## config.mk

```make
export PLATFORM = ihp-sg13g2
export DESIGN_NAME = bus_rr_arbiter
export DESIGN_NICKNAME = d
export VERILOG_FILES = /design/src/rtl/bus_rr_arbiter.sv
export SDC_FILE = /design/constraint.sdc
export NUM_CORES = 1
export LEC_CHECK = 0
export ABC_CLOCK_PERIOD_IN_PS = 1300
export BUFFER_PORTS_ARGS = -buffer_cell sg13g2_buf_2
export CAP_MARGIN = 20
export CORE_ASPECT_RATIO = 2
export CORE_UTILIZATION = 51
export CTS_CLUSTER_DIAMETER = 100
export DETAILED_ROUTE_END_ITERATION = 10
export PLACE_DENSITY = 0.82
export SYNTH_ARGS = -nofsm -noshare
export SYNTH_HDL_FRONTEND = slang
export SYNTH_SLANG_ARGS = --single-unit
```

## constraint.sdc

```tcl
create_clock -name clk -period 1.3 [get_ports clk]
set_input_delay 0.195 -clock clk [delete_from_list [all_inputs] [get_ports clk]]
set_output_delay 0.195 -clock clk [all_outputs]
set_load 0.01 [all_outputs]
```

## src/rtl/bus_rr_arbiter.sv

```systemverilog
// Two-master round-robin arbiter in front of a single-outstanding RAM port.
// m0 (fetch) and m1 (load/store) share one command path, guarded by a response watchdog.
module bus_rr_arbiter #(
  parameter logic [7:0] TIMEOUT = 8'd255
) (
  input  logic        clk,
  input  logic        rst_n,
  input  logic        m0_req,
  input  logic [63:0] m0_addr,
  input  logic [2:0]  m0_size,
  output logic        m0_gnt,
  output logic        m0_rvalid,
  input  logic        m1_req,
  input  logic        m1_wen,
  input  logic [63:0] m1_addr,
  input  logic [2:0]  m1_size,
  input  logic [63:0] m1_wdata,
  input  logic [7:0]  m1_wmask,
  output logic        m1_gnt,
  output logic        m1_rvalid,
  output logic [63:0] rsp_rdata,
  output logic        rsp_err,
  output logic        s_cen,
  output logic        s_wen,
  output logic [63:0] s_addr,
  output logic [63:0] s_wdata,
  output logic [7:0]  s_wmask,
  output logic [2:0]  s_size,
  input  logic        s_ready,
  input  logic [63:0] s_rdata
);

  typedef enum logic [1:0] {IDLE, BUSY_M0, BUSY_M1} state_e;

  state_e      state_q;
  logic        last_m1_q;  // 1 = m1 won the most recent grant
  logic [7:0]  wdog_q;
  logic        m0_gnt_q, m1_gnt_q, m0_rvalid_q, m1_rvalid_q;
  logic [63:0] rsp_rdata_q;
  logic        rsp_err_q;
  logic        s_cen_q, s_wen_q;
  logic [63:0] s_addr_q, s_wdata_q;
  logic [7:0]  s_wmask_q;
  logic [2:0]  s_size_q;

  logic        pick_m1;
  logic [7:0]  wdog_inc;

  always_comb begin
    pick_m1  = m1_req & (~m0_req | ~last_m1_q);
    wdog_inc = wdog_q + 8'd1;
  end

  // NOTE: all state updates use non-blocking assignments so every register samples pre-edge values.
  always_ff @(posedge clk) begin
    if (!rst_n) begin
      state_q     <= IDLE;
      last_m1_q   <= 1'b1;
      wdog_q      <= '0;
      m0_gnt_q    <= 1'b0;
      m1_gnt_q    <= 1'b0;
      m0_rvalid_q <= 1'b0;
      m1_rvalid_q <= 1'b0;
      rsp_rdata_q <= '0;
      rsp_err_q   <= 1'b0;
      s_cen_q     <= 1'b0;
      s_wen_q     <= 1'b0;
      s_addr_q    <= '0;
      s_wdata_q   <= '0;
      s_wmask_q   <= '0;
      s_size_q    <= '0;
    end else begin
      m0_gnt_q    <= 1'b0;
      m1_gnt_q    <= 1'b0;
      m0_rvalid_q <= 1'b0;
      m1_rvalid_q <= 1'b0;
      case (state_q)
        IDLE: begin
          if (m0_req || m1_req) begin
            wdog_q    <= '0;
            s_cen_q   <= 1'b1;
            last_m1_q <= pick_m1;
            if (pick_m1) begin
              state_q   <= BUSY_M1;
              m1_gnt_q  <= 1'b1;
              s_wen_q   <= m1_wen;
              s_addr_q  <= m1_addr;
              s_size_q  <= m1_size;
              s_wdata_q <= m1_wdata;
              s_wmask_q <= m1_wmask;
            end else begin
              state_q   <= BUSY_M0;
              m0_gnt_q  <= 1'b1;
              s_wen_q   <= 1'b0;
              s_addr_q  <= m0_addr;
              s_size_q  <= m0_size;
              s_wdata_q <= '0;
              s_wmask_q <= '0;
            end
          end
        end
        BUSY_M0, BUSY_M1: begin
          // A real completion beats a watchdog expiry landing on the same edge.
          if (s_ready || (wdog_inc == TIMEOUT)) begin
            state_q     <= IDLE;
            m0_rvalid_q <= (state_q == BUSY_M0);
            m1_rvalid_q <= (state_q == BUSY_M1);
            rsp_rdata_q <= s_ready ? s_rdata : '0;
            rsp_err_q   <= ~s_ready;
            s_cen_q     <= 1'b0;
            s_wen_q     <= 1'b0;
            s_addr_q    <= '0;
            s_wdata_q   <= '0;
            s_wmask_q   <= '0;
            s_size_q    <= '0;
          end else begin
            wdog_q <= wdog_inc;
          end
        end
        default: state_q <= IDLE;
      endcase
    end
  end

  assign m0_gnt    = m0_gnt_q;
  assign m1_gnt    = m1_gnt_q;
  assign m0_rvalid = m0_rvalid_q;
  assign m1_rvalid = m1_rvalid_q;
  assign rsp_rdata = rsp_rdata_q;
  assign rsp_err   = rsp_err_q;
  assign s_cen     = s_cen_q;
  assign s_wen     = s_wen_q;
  assign s_addr    = s_addr_q;
  assign s_wdata   = s_wdata_q;
  assign s_wmask   = s_wmask_q;
  assign s_size    = s_size_q;

endmodule

```

# Yosys cells after proc, flatten, opt, wreduce, memory -nomap -nowiden
# Cells that the tools add are included.
dict set report totals {
  register_bits 221
  latch_bits 0
  ram_bits 0
  mem_bits_ro 0
  output_inout_bits 210
  wordCells 70
  mem_count 0
}
dict set report op_classes {
  n_addsub 1
  n_mul 0
  div_mod_pow 0
  n_lt_le_gt_ge 0
  n_eq_ne 6
  shifts 0
  muxes 31
  n_bitwise 5
  reduce_logical 12
}
# cell n
set ops {}
lappend ops {{2-to-1 mux 64 bit} 6}
lappend ops {{one-hot mux 64 bit (2 select lines)} 2}
lappend ops {{2-to-1 mux 8 bit} 5}
lappend ops {{one-hot mux 8 bit (2 select lines)} 2}
lappend ops {{AND reduction 3 bit} 4}
lappend ops {{2-to-1 mux 3 bit} 3}
lappend ops {{adder 8 x 1 -> 8 bit, second input constant} 1}
lappend ops {{== test 8 bit, second input constant} 1}
lappend ops {{2-to-1 mux 1 bit} 6}
lappend ops {{2-to-1 mux 2 bit} 3}
lappend ops {{!= test 2 bit, second input constant} 3}
lappend ops {{one-hot mux 3 bit (2 select lines)} 1}
lappend ops {{AND reduction 2 bit} 3}
lappend ops {{one-hot mux 1 bit (2 select lines)} 2}
lappend ops {{one-hot mux 2 bit (2 select lines)} 1}
lappend ops {{inverter 1 bit} 3}
lappend ops {{== test 2 x 1 -> 1 bit, second input constant} 1}
lappend ops {{== test 2 bit, second input constant} 1}
lappend ops {{zero test 2 bit} 1}
lappend ops {{logical OR 1 bit} 2}
lappend ops {{nonzero test 2 bit} 1}
lappend ops {{OR reduction 2 bit} 1}
lappend ops {{AND 1 bit} 1}
lappend ops {{bitwise OR 1 bit} 1}

# Depth between registers and ports, before layout
# Gate-level depths: netlist (run 1).
dict set report logic_depth {
  depth_word 6
  ltp_mapped 9
  mapped_depth_nobuf 4
}

# Worst setup path before layout (run 1)
# Ideal clock, no wire load.
dict set report synth_timing {
  kind {reg2reg}
  startpoint {reg wdog_q[2]}
  endpoint {reg rsp_rdata_q[0] (netlist: rsp_rdata[0])}
  arrival_time_ps 1005
  path_slack_ps 173
  path_stages_with_launch 10
  path_buffers 5
  period_less_slack_ps 1127
  cell_sequence {dfrbpq_1 -> buf_8 -> and4_1 -> nand4_1 -> buf_4 -> a21oi_2 -> buf_4 -> buf_8 -> buf_8 -> o21ai_1}
}
dict set report synth_via {
  elab_chain_len 4
}
# element line_no
set synth_rtl {}
lappend synth_rtl {{start, declared} 37} ;# logic [7:0] wdog_q;
lappend synth_rtl {{start signal, assigned} 117} ;# wdog_q <= wdog_inc;
lappend synth_rtl {{adder 8 x 1 -> 8 bit} 51} ;# wdog_inc = wdog_q + 8'd1;
lappend synth_rtl {{== test 8 bit} 104} ;# if (s_ready || (wdog_inc == TIMEOUT)) begin
lappend synth_rtl {{logical OR 1 bit} 104}
lappend synth_rtl {{AND reduction 2 bit (no line)} n/a}
lappend synth_rtl {{end signal, assigned} 108} ;# rsp_rdata_q <= s_ready ? s_rdata : '0;
lappend synth_rtl {{end, declared} 39} ;# logic [63:0] rsp_rdata_q;
# Every way passes these cells.
# A chain may end at the register's enable or synchronous reset.

# Worst setup path after layout (run 1)
dict set report layout_timing {
  startpoint {reg wdog_q[6]}
  endpoint {reg m1_rvalid_q (netlist: m1_rvalid)}
}
dict set report layout_via {
  elab_chain_len 4
}
# element line_no
set layout_rtl {}
lappend layout_rtl {{adder 8 x 1 -> 8 bit} 51}
lappend layout_rtl {{== test 8 bit} 104}
lappend layout_rtl {{logical OR 1 bit} 104}
lappend layout_rtl {{AND reduction 3 bit (no line)} n/a}
lappend layout_rtl {{end signal, assigned} 107} ;# m1_rvalid_q <= (state_q == BUSY_M1);
lappend layout_rtl {{end, declared} 38} ;# logic m0_gnt_q, m1_gnt_q, m0_rvalid_q, m1_rvalid_q;
# Every way passes these cells.

==> results of run 1 <==
[logic make-up after synthesis]
| kind of cell | after synthesis | synth area share |
|---|---|---|
| simple gates | 586 | 0.243 |
| buf+inv | 228 | 0.0840 |
| compound gates | 373 | 0.165 |
| other cells | 1 | 0.000338 |
| mux | 1 | 0.000845 |
| xor+xnor | 4 | 0.00270 |
| flops | 221 | 0.504 |
[through the flow]
step | setup WS, ns | total power [mW]
4_1_cts | 0.00261 | 19.0
2_1_floorplan | 0.173 | 11.8
6_report | 0.0586 | 19.1
3_3_place_gp | 0.0372 | 13.2
5_1_grt | -0.0352 | 19.7
3_5_place_dp | -0.0653 | 13.3
[layout make-up]
cell class	instances	area (um^2)
clock buffers	34	1520
fillers	1906	11200
inverters	77	419
multi-input cells	964	8960
flip-flops and latches	221	10800
tie cells	221	1600
repair buffers	750	6940
[Yosys cell counts]
master	n
a21oi_1	221
dfrbpq_1	221
nand2_1	211
buf_1	87
inv_1	77
a22oi_1	74
nand2b_1	74
nor2_1	73
nor3_1	71
nor4_1	70
o21ai_1	70
and3_1	68
buf_2	49
buf_8	10
a21o_1	5
buf_4	5
nand3_1	4
and4_1	3
nand4_1	3
xnor2_1	3
a221oi_1	2
and2_1	2
nand3b_1	2
nor2_2	2
or2_1	2
a21oi_2	1
mux2_1	1
nor2b_1	1
tiehi	1
xor2_1	1
[how the worst max path moves through the flow]
stage | from | endpoint | depth (start not counted)
after floorplan | wdog_q[2] | rsp_rdata[0] | 9
after global placement | wdog_q[5] | rsp_rdata[22] | 7
after detailed placement | m1_req | s_addr[49] | 7
after CTS | state_q[0] | s_wdata[7] | 7
after global routing | state_q[0] | s_addr[35] | 8
final | wdog_q[6] | m1_rvalid | 7
[registers in the layout, indices dropped and copies added (netlist names), 2 cells and up]
name       count
state_q        2
s_addr        64
s_wdata       64
s_size         3
wdog_q         8
rsp_rdata     64
s_wmask        8
[routing by layer]
metal	track usage	up-vias
Metal3	0.200	420
Metal2	0.343	5902
Metal4	0.00213	2
Metal1	-	6524
Metal5	0	-
[repair_timing]
action / 4_1_cts / 5_1_grt
hold endpoints to repair: 0 / 0
pin swaps: 2 / 6
setup buffers: 1 / 7
gates resized for setup: 6 / 51
endpoints found under the setup margin: 26 / 193
[critical path, delay by kind of cell, from the launching register on]
family        cells  cell delay (ns)
flops             1             0.21
buf+inv           3             0.33
simple gates      4             0.58
[power by group]
group | switching [mW] | internal [mW]
Combinational | 1.70 | 1.39
Sequential | 0.261 | 10.0
Clock | 1.97 | 3.75
Total | 3.92 | 15.2
==> results.toml, run 1 <==
[grt]
grt_overflow = 0
antenna_found_initial = 0
grt_use_total = 0.132
grt_pass1_vias = 12681
grt_max_degree = 9
grt_pass1_wl_mm = 90.2

[critical_path]
r2r_end = "m1_rvalid"
critical_path_required_ns = 1.44
max_stage_delay_ns = 0.21
crit_slowest_cell = "dfrbpq_1"
crit_path_cell_trace = "nor2b_1, nand4_1, buf_4, buf_1, buf_1, nand2_1, and4_1"
rrSetupSlack_ns = 0.06
reg2reg_from = "wdog_q[6]"
critPathKind = "flip-flop to flip-flop"
end_kind = "flip-flop"
worst_ep_arrival_time_ns = 1.38
r2r_cells = 7
cp_common_cell = "buf_1"
crit_path_start_kind = "flip-flop"
worstPathMaxFanout = 8

[yosys]
ys_seq_area_frac = 0.504
avgSynthCellArea_um2 = 15.2
yosysTopAreaCellShare = 0.504
yosysUniqueCellTypes = 30
ys_warn_count = 1
syn_area_um2 = 21500
ys_ff_latch = 221
synthTopCellsByArea = "dfrbpq_1 (50%), a21oi_1 (9.3%), nand2_1 (7.1%)"
yosys.area.top_type = "dfrbpq_1"
synthCells = 1414

[floorplanning]
rows = 76
start_util = 0.517
die_w_um = 180
fp.dieH_um = 325
fp.dieArea_um2 = 58600
io-pin-count = 486
nWellTaps = 0
fp.coreArea_um2 = 41500

[detailed_routing]
drc_errors = 0
via_per_inst = 5.67
top_layer_used = "Metal5"
wl_metal4_mm = 2.50
wl_per_cell_um = 26.4
vias = 12848
drt_pass1_iterations = 5
postRouteAntennaNets = 0
dr_wl_metal3_mm = 26.4
drtIter0Drc = 892
routed_wl_mm = 59.9
wl_metal2_mm = 31.0

[final_layout]
layout_common_cells = "buf_2 (544), a21oi_1 (221), dfrbpq_1 (221), tiehi (221), nand2_1 (211)"
drive_gt1_frac = 0.281
antenna_cells = 0
final_cells = 2267
fin_nets = 2544
utilization = 0.729
final_common_cell = "buf_2"
syn2layout_area_growth_pct = 41.0
final_area_um2 = 30300

[pwr]
powerDensity_nw_per_um2 = 631
vdd_drop_max_mv = 13.8
power_leakage_nw = 912

[cts]
cts_tree = "done"
root_buffer = "buf_16"
h-tree-depth = 2
clk_path_buf_depth = 3
clk_latency_ns = 0.26
cts_inserted_buffers = 33
postCtsHoldBufs = 0
path_clk_slew_ns = 0.03
cts_sinks = 221

[timing]
fin_crit_ns = 1.24
setup_tns_ns = 0
finClkSkew_ns = 0.0123
hold_violations = 0
hold_slack_ns = 0.107
drv_fanout = 0
fmax_ghz = 0.806
tightest_slew_ns = 0.240
grt_setup_unrepaired = "yes"
slew_headroom = 0.904
finalSetupViolCount = 0
fin_crit_sh = 0.955
final_max_slew_viol_count = 0

[hold_path]
holdPathStages = 3
worstHoldStart = "s_rdata[33]"
hold_class = "input pin to flip-flop"
whs_endpoint = "rsp_rdata[33]"

[placed_design]
post_dp_cell_area_um2 = 28400
dpl.hpwl_mm = 49.9
numPortBuffers = 485
place_inst = 2225
place.gp.congestion = 0.673

[run]
drv_cap = 0

[outcome]
outcome = "finished, final reports clean"
Note: power is estimated with default switching activity, not from simulation.
==> run 2: changes to the inputs <==
Settings changed: BUFFER_PORTS_ARGS -buffer_cell sg13g2_buf_2 to default, CORE_UTILIZATION 51 to 52, CTS_BUF_LIST from default to sg13g2_buf_4 sg13g2_buf_8, DONT_BUFFER_PORTS from default to 1, PLACE_DENSITY 0.82 to 0.7, TNS_END_PERCENT from default to 100.
==> run 2 against run 1 <==
Hold slack got worse by 0.091 ns. Clock power down 37%. Wire length decreased by 12%. Fmax decreased by 3.5%. Sequential power barely moved. Utilization down 12 points. First-iteration DRC count decreased by 31%. Register-to-register slack lost 0.05 ns. Via count fell by 18%. Critical path depth is 2 higher.
==> results.toml, run 2 (synthesis gave the netlist of run 1 again) <==
[outcome]
outcome = "finished, final reports clean"

[detailed_routing]
wl_per_cell_um = 30.2
postRouteAntennaNets = 0
routed_wl_mm = 52.7
drtIter0Drc = 615
vias = 10499
drc_errors = 0
drt_pass1_iterations = 5
via_per_inst = 6.02

[floorplanning]
rows = 75
io-pin-count = 486
nWellTaps = 0
fp.dieArea_um2 = 57600
die_w_um = 179
start_util = 0.530
fp.coreArea_um2 = 40600
fp.dieH_um = 322

[critical_path]
max_stage_delay_ns = 0.18
crit_slowest_cell = "dfrbpq_1"
worstPathMaxFanout = 8
worst_ep_arrival_time_ns = 1.44
crit_path_cell_trace = "and4_1, nand4_1, buf_2, a21oi_2, buf_2, buf_8, buf_2, buf_8, o21ai_1"
cp_common_cell = "buf_2"
critPathKind = "flip-flop to flip-flop"
end_kind = "flip-flop"
critical_path_required_ns = 1.45
crit_path_start_kind = "flip-flop"

[cts]
path_clk_slew_ns = 0.03
cts_sinks = 221
cts_tree = "done"
cts_inserted_buffers = 33
root_buffer = "buf_8"
clk_path_buf_depth = 3
h-tree-depth = 2
clk_latency_ns = 0.28

[run]
drv_cap = 0

[pwr]
powerDensity_nw_per_um2 = 648
power_leakage_nw = 1080
vdd_drop_max_mv = 11.6

[final_layout]
layout_common_cells = "tiehi (221), a21oi_1 (220), dfrbpq_1 (220), nand2_1 (211), buf_1 (129)"
fillers = 2184
final_common_cell = "tiehi"
syn2layout_area_growth_pct = 16.0
final_area_um2 = 24900
antenna_cells = 0
fin_nets = 2021
utilization = 0.614
drive_gt1_frac = 0.0711

[timing]
slew_headroom = 0.916
grt_setup_unrepaired = "yes"
finClkSkew_ns = 0.0115
fin_crit_ns = 1.29
drv_fanout = 0
fmax_ghz = 0.777
setup_tns_ns = 0
finalSetupViolCount = 0
fin_crit_sh = 0.990
tightest_slew_ns = 0.210
hold_slack_ns = 0.0156
final_max_slew_viol_count = 0
hold_violations = 0

[grt]
grt_pass1_wl_mm = 76.8
grt_max_degree = 138
antenna_found_initial = 0
grt_use_total = 0.116
grt_pass1_vias = 10419
grt_overflow = 0

[placed_design]
numPortBuffers = 0
dpl.hpwl_mm = 42.5
post_dp_cell_area_um2 = 23500
place.gp.congestion = 0.612

[hold_path]
hold_class = "input pin to flip-flop"
## run 2: cell count changes in the layout (fill, tap and decap cells not counted), sizes merged
cell / delta
buf: -541
dlygate4sd3: +18
## run 2: through the flow
step	std cells	worst slack [ns]	total power [mW]
6_report	1744	0.0133	16.1
5_1_grt	1744	-0.0648	16.7
4_1_cts	1728	0.000897	16.1
3_5_place_dp	1686	-0.0822	12.5
3_3_place_gp	1681	-0.0108	12.5
2_1_floorplan	1634	0.173	11.8
## run 2: metal layers
layer	up-vias	track usage	share of wire	routed length, um
Metal3	240	0.194	0.48	25500
Metal1	5478	-	-	-
Metal5	-	0	0.00013	7
Metal4	2	0.000687	0.026	1360
Metal2	4779	0.274	0.49	25800
## run 2: path summary, 6_finish.rpt
path                                       to  slack, ns  cells after the start           from
worst min register to register  rsp_rdata[55]       0.34                      2  rsp_rdata[55]
worst max register to register  rsp_rdata[42]       0.01                      9      wdog_q[5]
worst min-delay path                  rsp_err       0.02                      1        s_ready
worst max-delay path            rsp_rdata[42]       0.01                      9      wdog_q[5]
## run 2: report_power, final
group	switching [mW]	total, mW	internal (mW)
clock	1.65	3.57	1.93
combinational	1.17	2.05	0.880
sequential	0.492	10.5	10.0
total	3.31	16.1	12.8
## run 2: what timing repair did
action	CTS	global route
hold endpoints to repair	5	13
hold buffers	5	13
setup endpoints to repair	48	160
setup buffers	3	4
gates resized for setup	5	44
pin swaps	2	10
## run 2: layout make-up
cell class,count,area (um^2),share of cell area
inverter,77,419,0.0168
timing repair buffer,227,2380,0.0954
multi-input combinational,964,8870,0.356
clock buffer,34,802,0.0322
tie,221,1600,0.0644
sequential,221,10800,0.435
## run 2: worst max-delay path, delay by kind of cell, from the launching register on
family                 cells  cell delay (ns)
AO/OA/AOI/OAI              2             0.18
buffers and inverters      5             0.51
flip-flops                 1             0.18
AND/OR/NAND/NOR            2             0.30
==> run 3: changes to the inputs <==
Settings changed: MAX_ROUTING_LAYER from default to Metal4.
==> run 3 against run 2 <==
Register-to-register slack is essentially flat. Global-route usage up 4.4 points. Sequential cell count unchanged. Cell area up 0.43%. Via count about the same. Fmax increased by 0.41%. Critical path depth is the same. Critical path type unchanged. Largest cell class unchanged. Highest routed layer is now Metal4.
==> results.toml, run 3 (synthesis gave the netlist of run 1 again) <==
[outcome]
outcome = "finished, final reports clean"

[placed_design]
place_ws_ns = -0.0822
numPortBuffers = 0
dpl.hpwl_mm = 42.5
place.gp.congestion = 0.774
post_dp_cell_area_um2 = 23500

[floorplanning]
rows = 75
fp.dieArea_um2 = 57600
fp.coreArea_um2 = 40600
io-pin-count = 486
die_w_um = 179
nWellTaps = 0
start_util = 0.530
fp.dieH_um = 322

[final_layout]
drive_gt1_frac = 0.0714
fin_nets = 2028
fillers = 2176
antenna_cells = 0
final_common_cell = "tiehi"
final_area_um2 = 25000
layout_common_cells = "tiehi (221), a21oi_1 (220), dfrbpq_1 (220), nand2_1 (211), buf_1 (129)"
syn2layout_area_growth_pct = 16.5

[critical_path]
worstPathMaxFanout = 8
end_kind = "flip-flop"
crit_path_start_kind = "flip-flop"
worst_ep_arrival_time_ns = 1.43
critical_path_required_ns = 1.45
critPathKind = "flip-flop to flip-flop"

[timing]
finClkSkew_ns = 0.0138
fin_crit_ns = 1.28
setup_tns_ns = 0
fmax_ghz = 0.780
tightest_slew_ns = 0.207
grt_setup_unrepaired = "yes"
finalSetupViolCount = 0
slew_headroom = 0.917
hold_slack_ns = 0.0216
fin_crit_sh = 0.986
hold_violations = 0
timing.final.ws_setup_ns = 0.0185
drv_fanout = 0
final_max_slew_viol_count = 0

[grt]
grt_pass1_vias = 10460
grt_max_degree = 138
grt_overflow = 0
grt_use_total = 0.159
grt_pass1_wl_mm = 77.0
antenna_found_initial = 0

[detailed_routing]
via_per_inst = 5.99
wl_metal4_mm = 1.16
drtIter0Drc = 640
vias = 10494
wl_metal2_mm = 26.1
wl_per_cell_um = 30.1
routed_wl_mm = 52.8
drt_pass1_iterations = 6
drc_errors = 0
dr_wl_metal3_mm = 25.5
postRouteAntennaNets = 0

[cts]
path_clk_slew_ns = 0.03
cts_inserted_buffers = 33
root_buffer = "buf_8"
cts_tree = "done"
clk_latency_ns = 0.28
cts_sinks = 221
h-tree-depth = 2
clk_path_buf_depth = 3

[pwr]
vdd_drop_max_mv = 11.6
powerDensity_nw_per_um2 = 646
power_leakage_nw = 1080

[hold_path]
hold_class = "input pin to flip-flop"

[run]
drv_cap = 0
-- run 3: layout make-up --
cell class                      count  area (um^2)  area share
Sequential cell                   221        10800       0.433
Multi-Input combinational cell    964         8870       0.355
Timing Repair Buffer              234         2480      0.0993
Tie cell                          221         1600      0.0641
Clock buffer                       34          802      0.0321
Inverter                           77          419      0.0168
-- run 3: power breakdown --
| part | total, mW | switching, mW | internal [mW] |
|---|---|---|---|
| clock | 3.57 | 1.65 | 1.93 |
| sequential | 10.5 | 0.497 | 10.0 |
| combinational | 2.07 | 1.18 | 0.892 |
-- run 3: worst paths after layout --
check / end / slack (ns) / from / depth (start not counted)
worst min register to register: rsp_rdata[4] / 0.33 / rsp_rdata[4] / 2
worst max-delay path: rsp_rdata[42] / 0.02 / wdog_q[5] / 9
worst min-delay path: last_m1_q / 0.02 / rst_n / 1
worst max register to register: rsp_rdata[42] / 0.02 / wdog_q[5] / 9
-- run 3: metal layers --
layer	part of all wire	GRT usage
Metal5	0	-
Metal4	0.022	0.000611
Metal3	0.48	0.194
Metal2	0.49	0.275
-- run 3: critical path, cell delays in order, from the launching register on --
cell and delay [ns]:
dfrbpq_1 0.18, and4_1 0.17, nand4_1 0.12, buf_2 0.12
a21oi_2 0.12, buf_2 0.12, buf_8 0.09, buf_2 0.10
buf_8 0.08, o21ai_1 0.06
-- run 3: repair_timing --
item                                    CTS  global route
hold buffers                              5            19
endpoints found under the setup margin   48           160
endpoints found under the hold margin     5            19
pin swaps                                 2            10
resized for setup                         5            44
setup buffers                             3             5
-- run 3: per-stage QoR --
stage	util	std cells	total power, mW
after floorplan	-	1634	11.8
after detailed placement	0.581	1686	12.5
after global routing	0.617	1751	16.7
after CTS	0.603	1728	16.1
final	0.617	1751	16.2
after global placement	0.580	1681	12.5
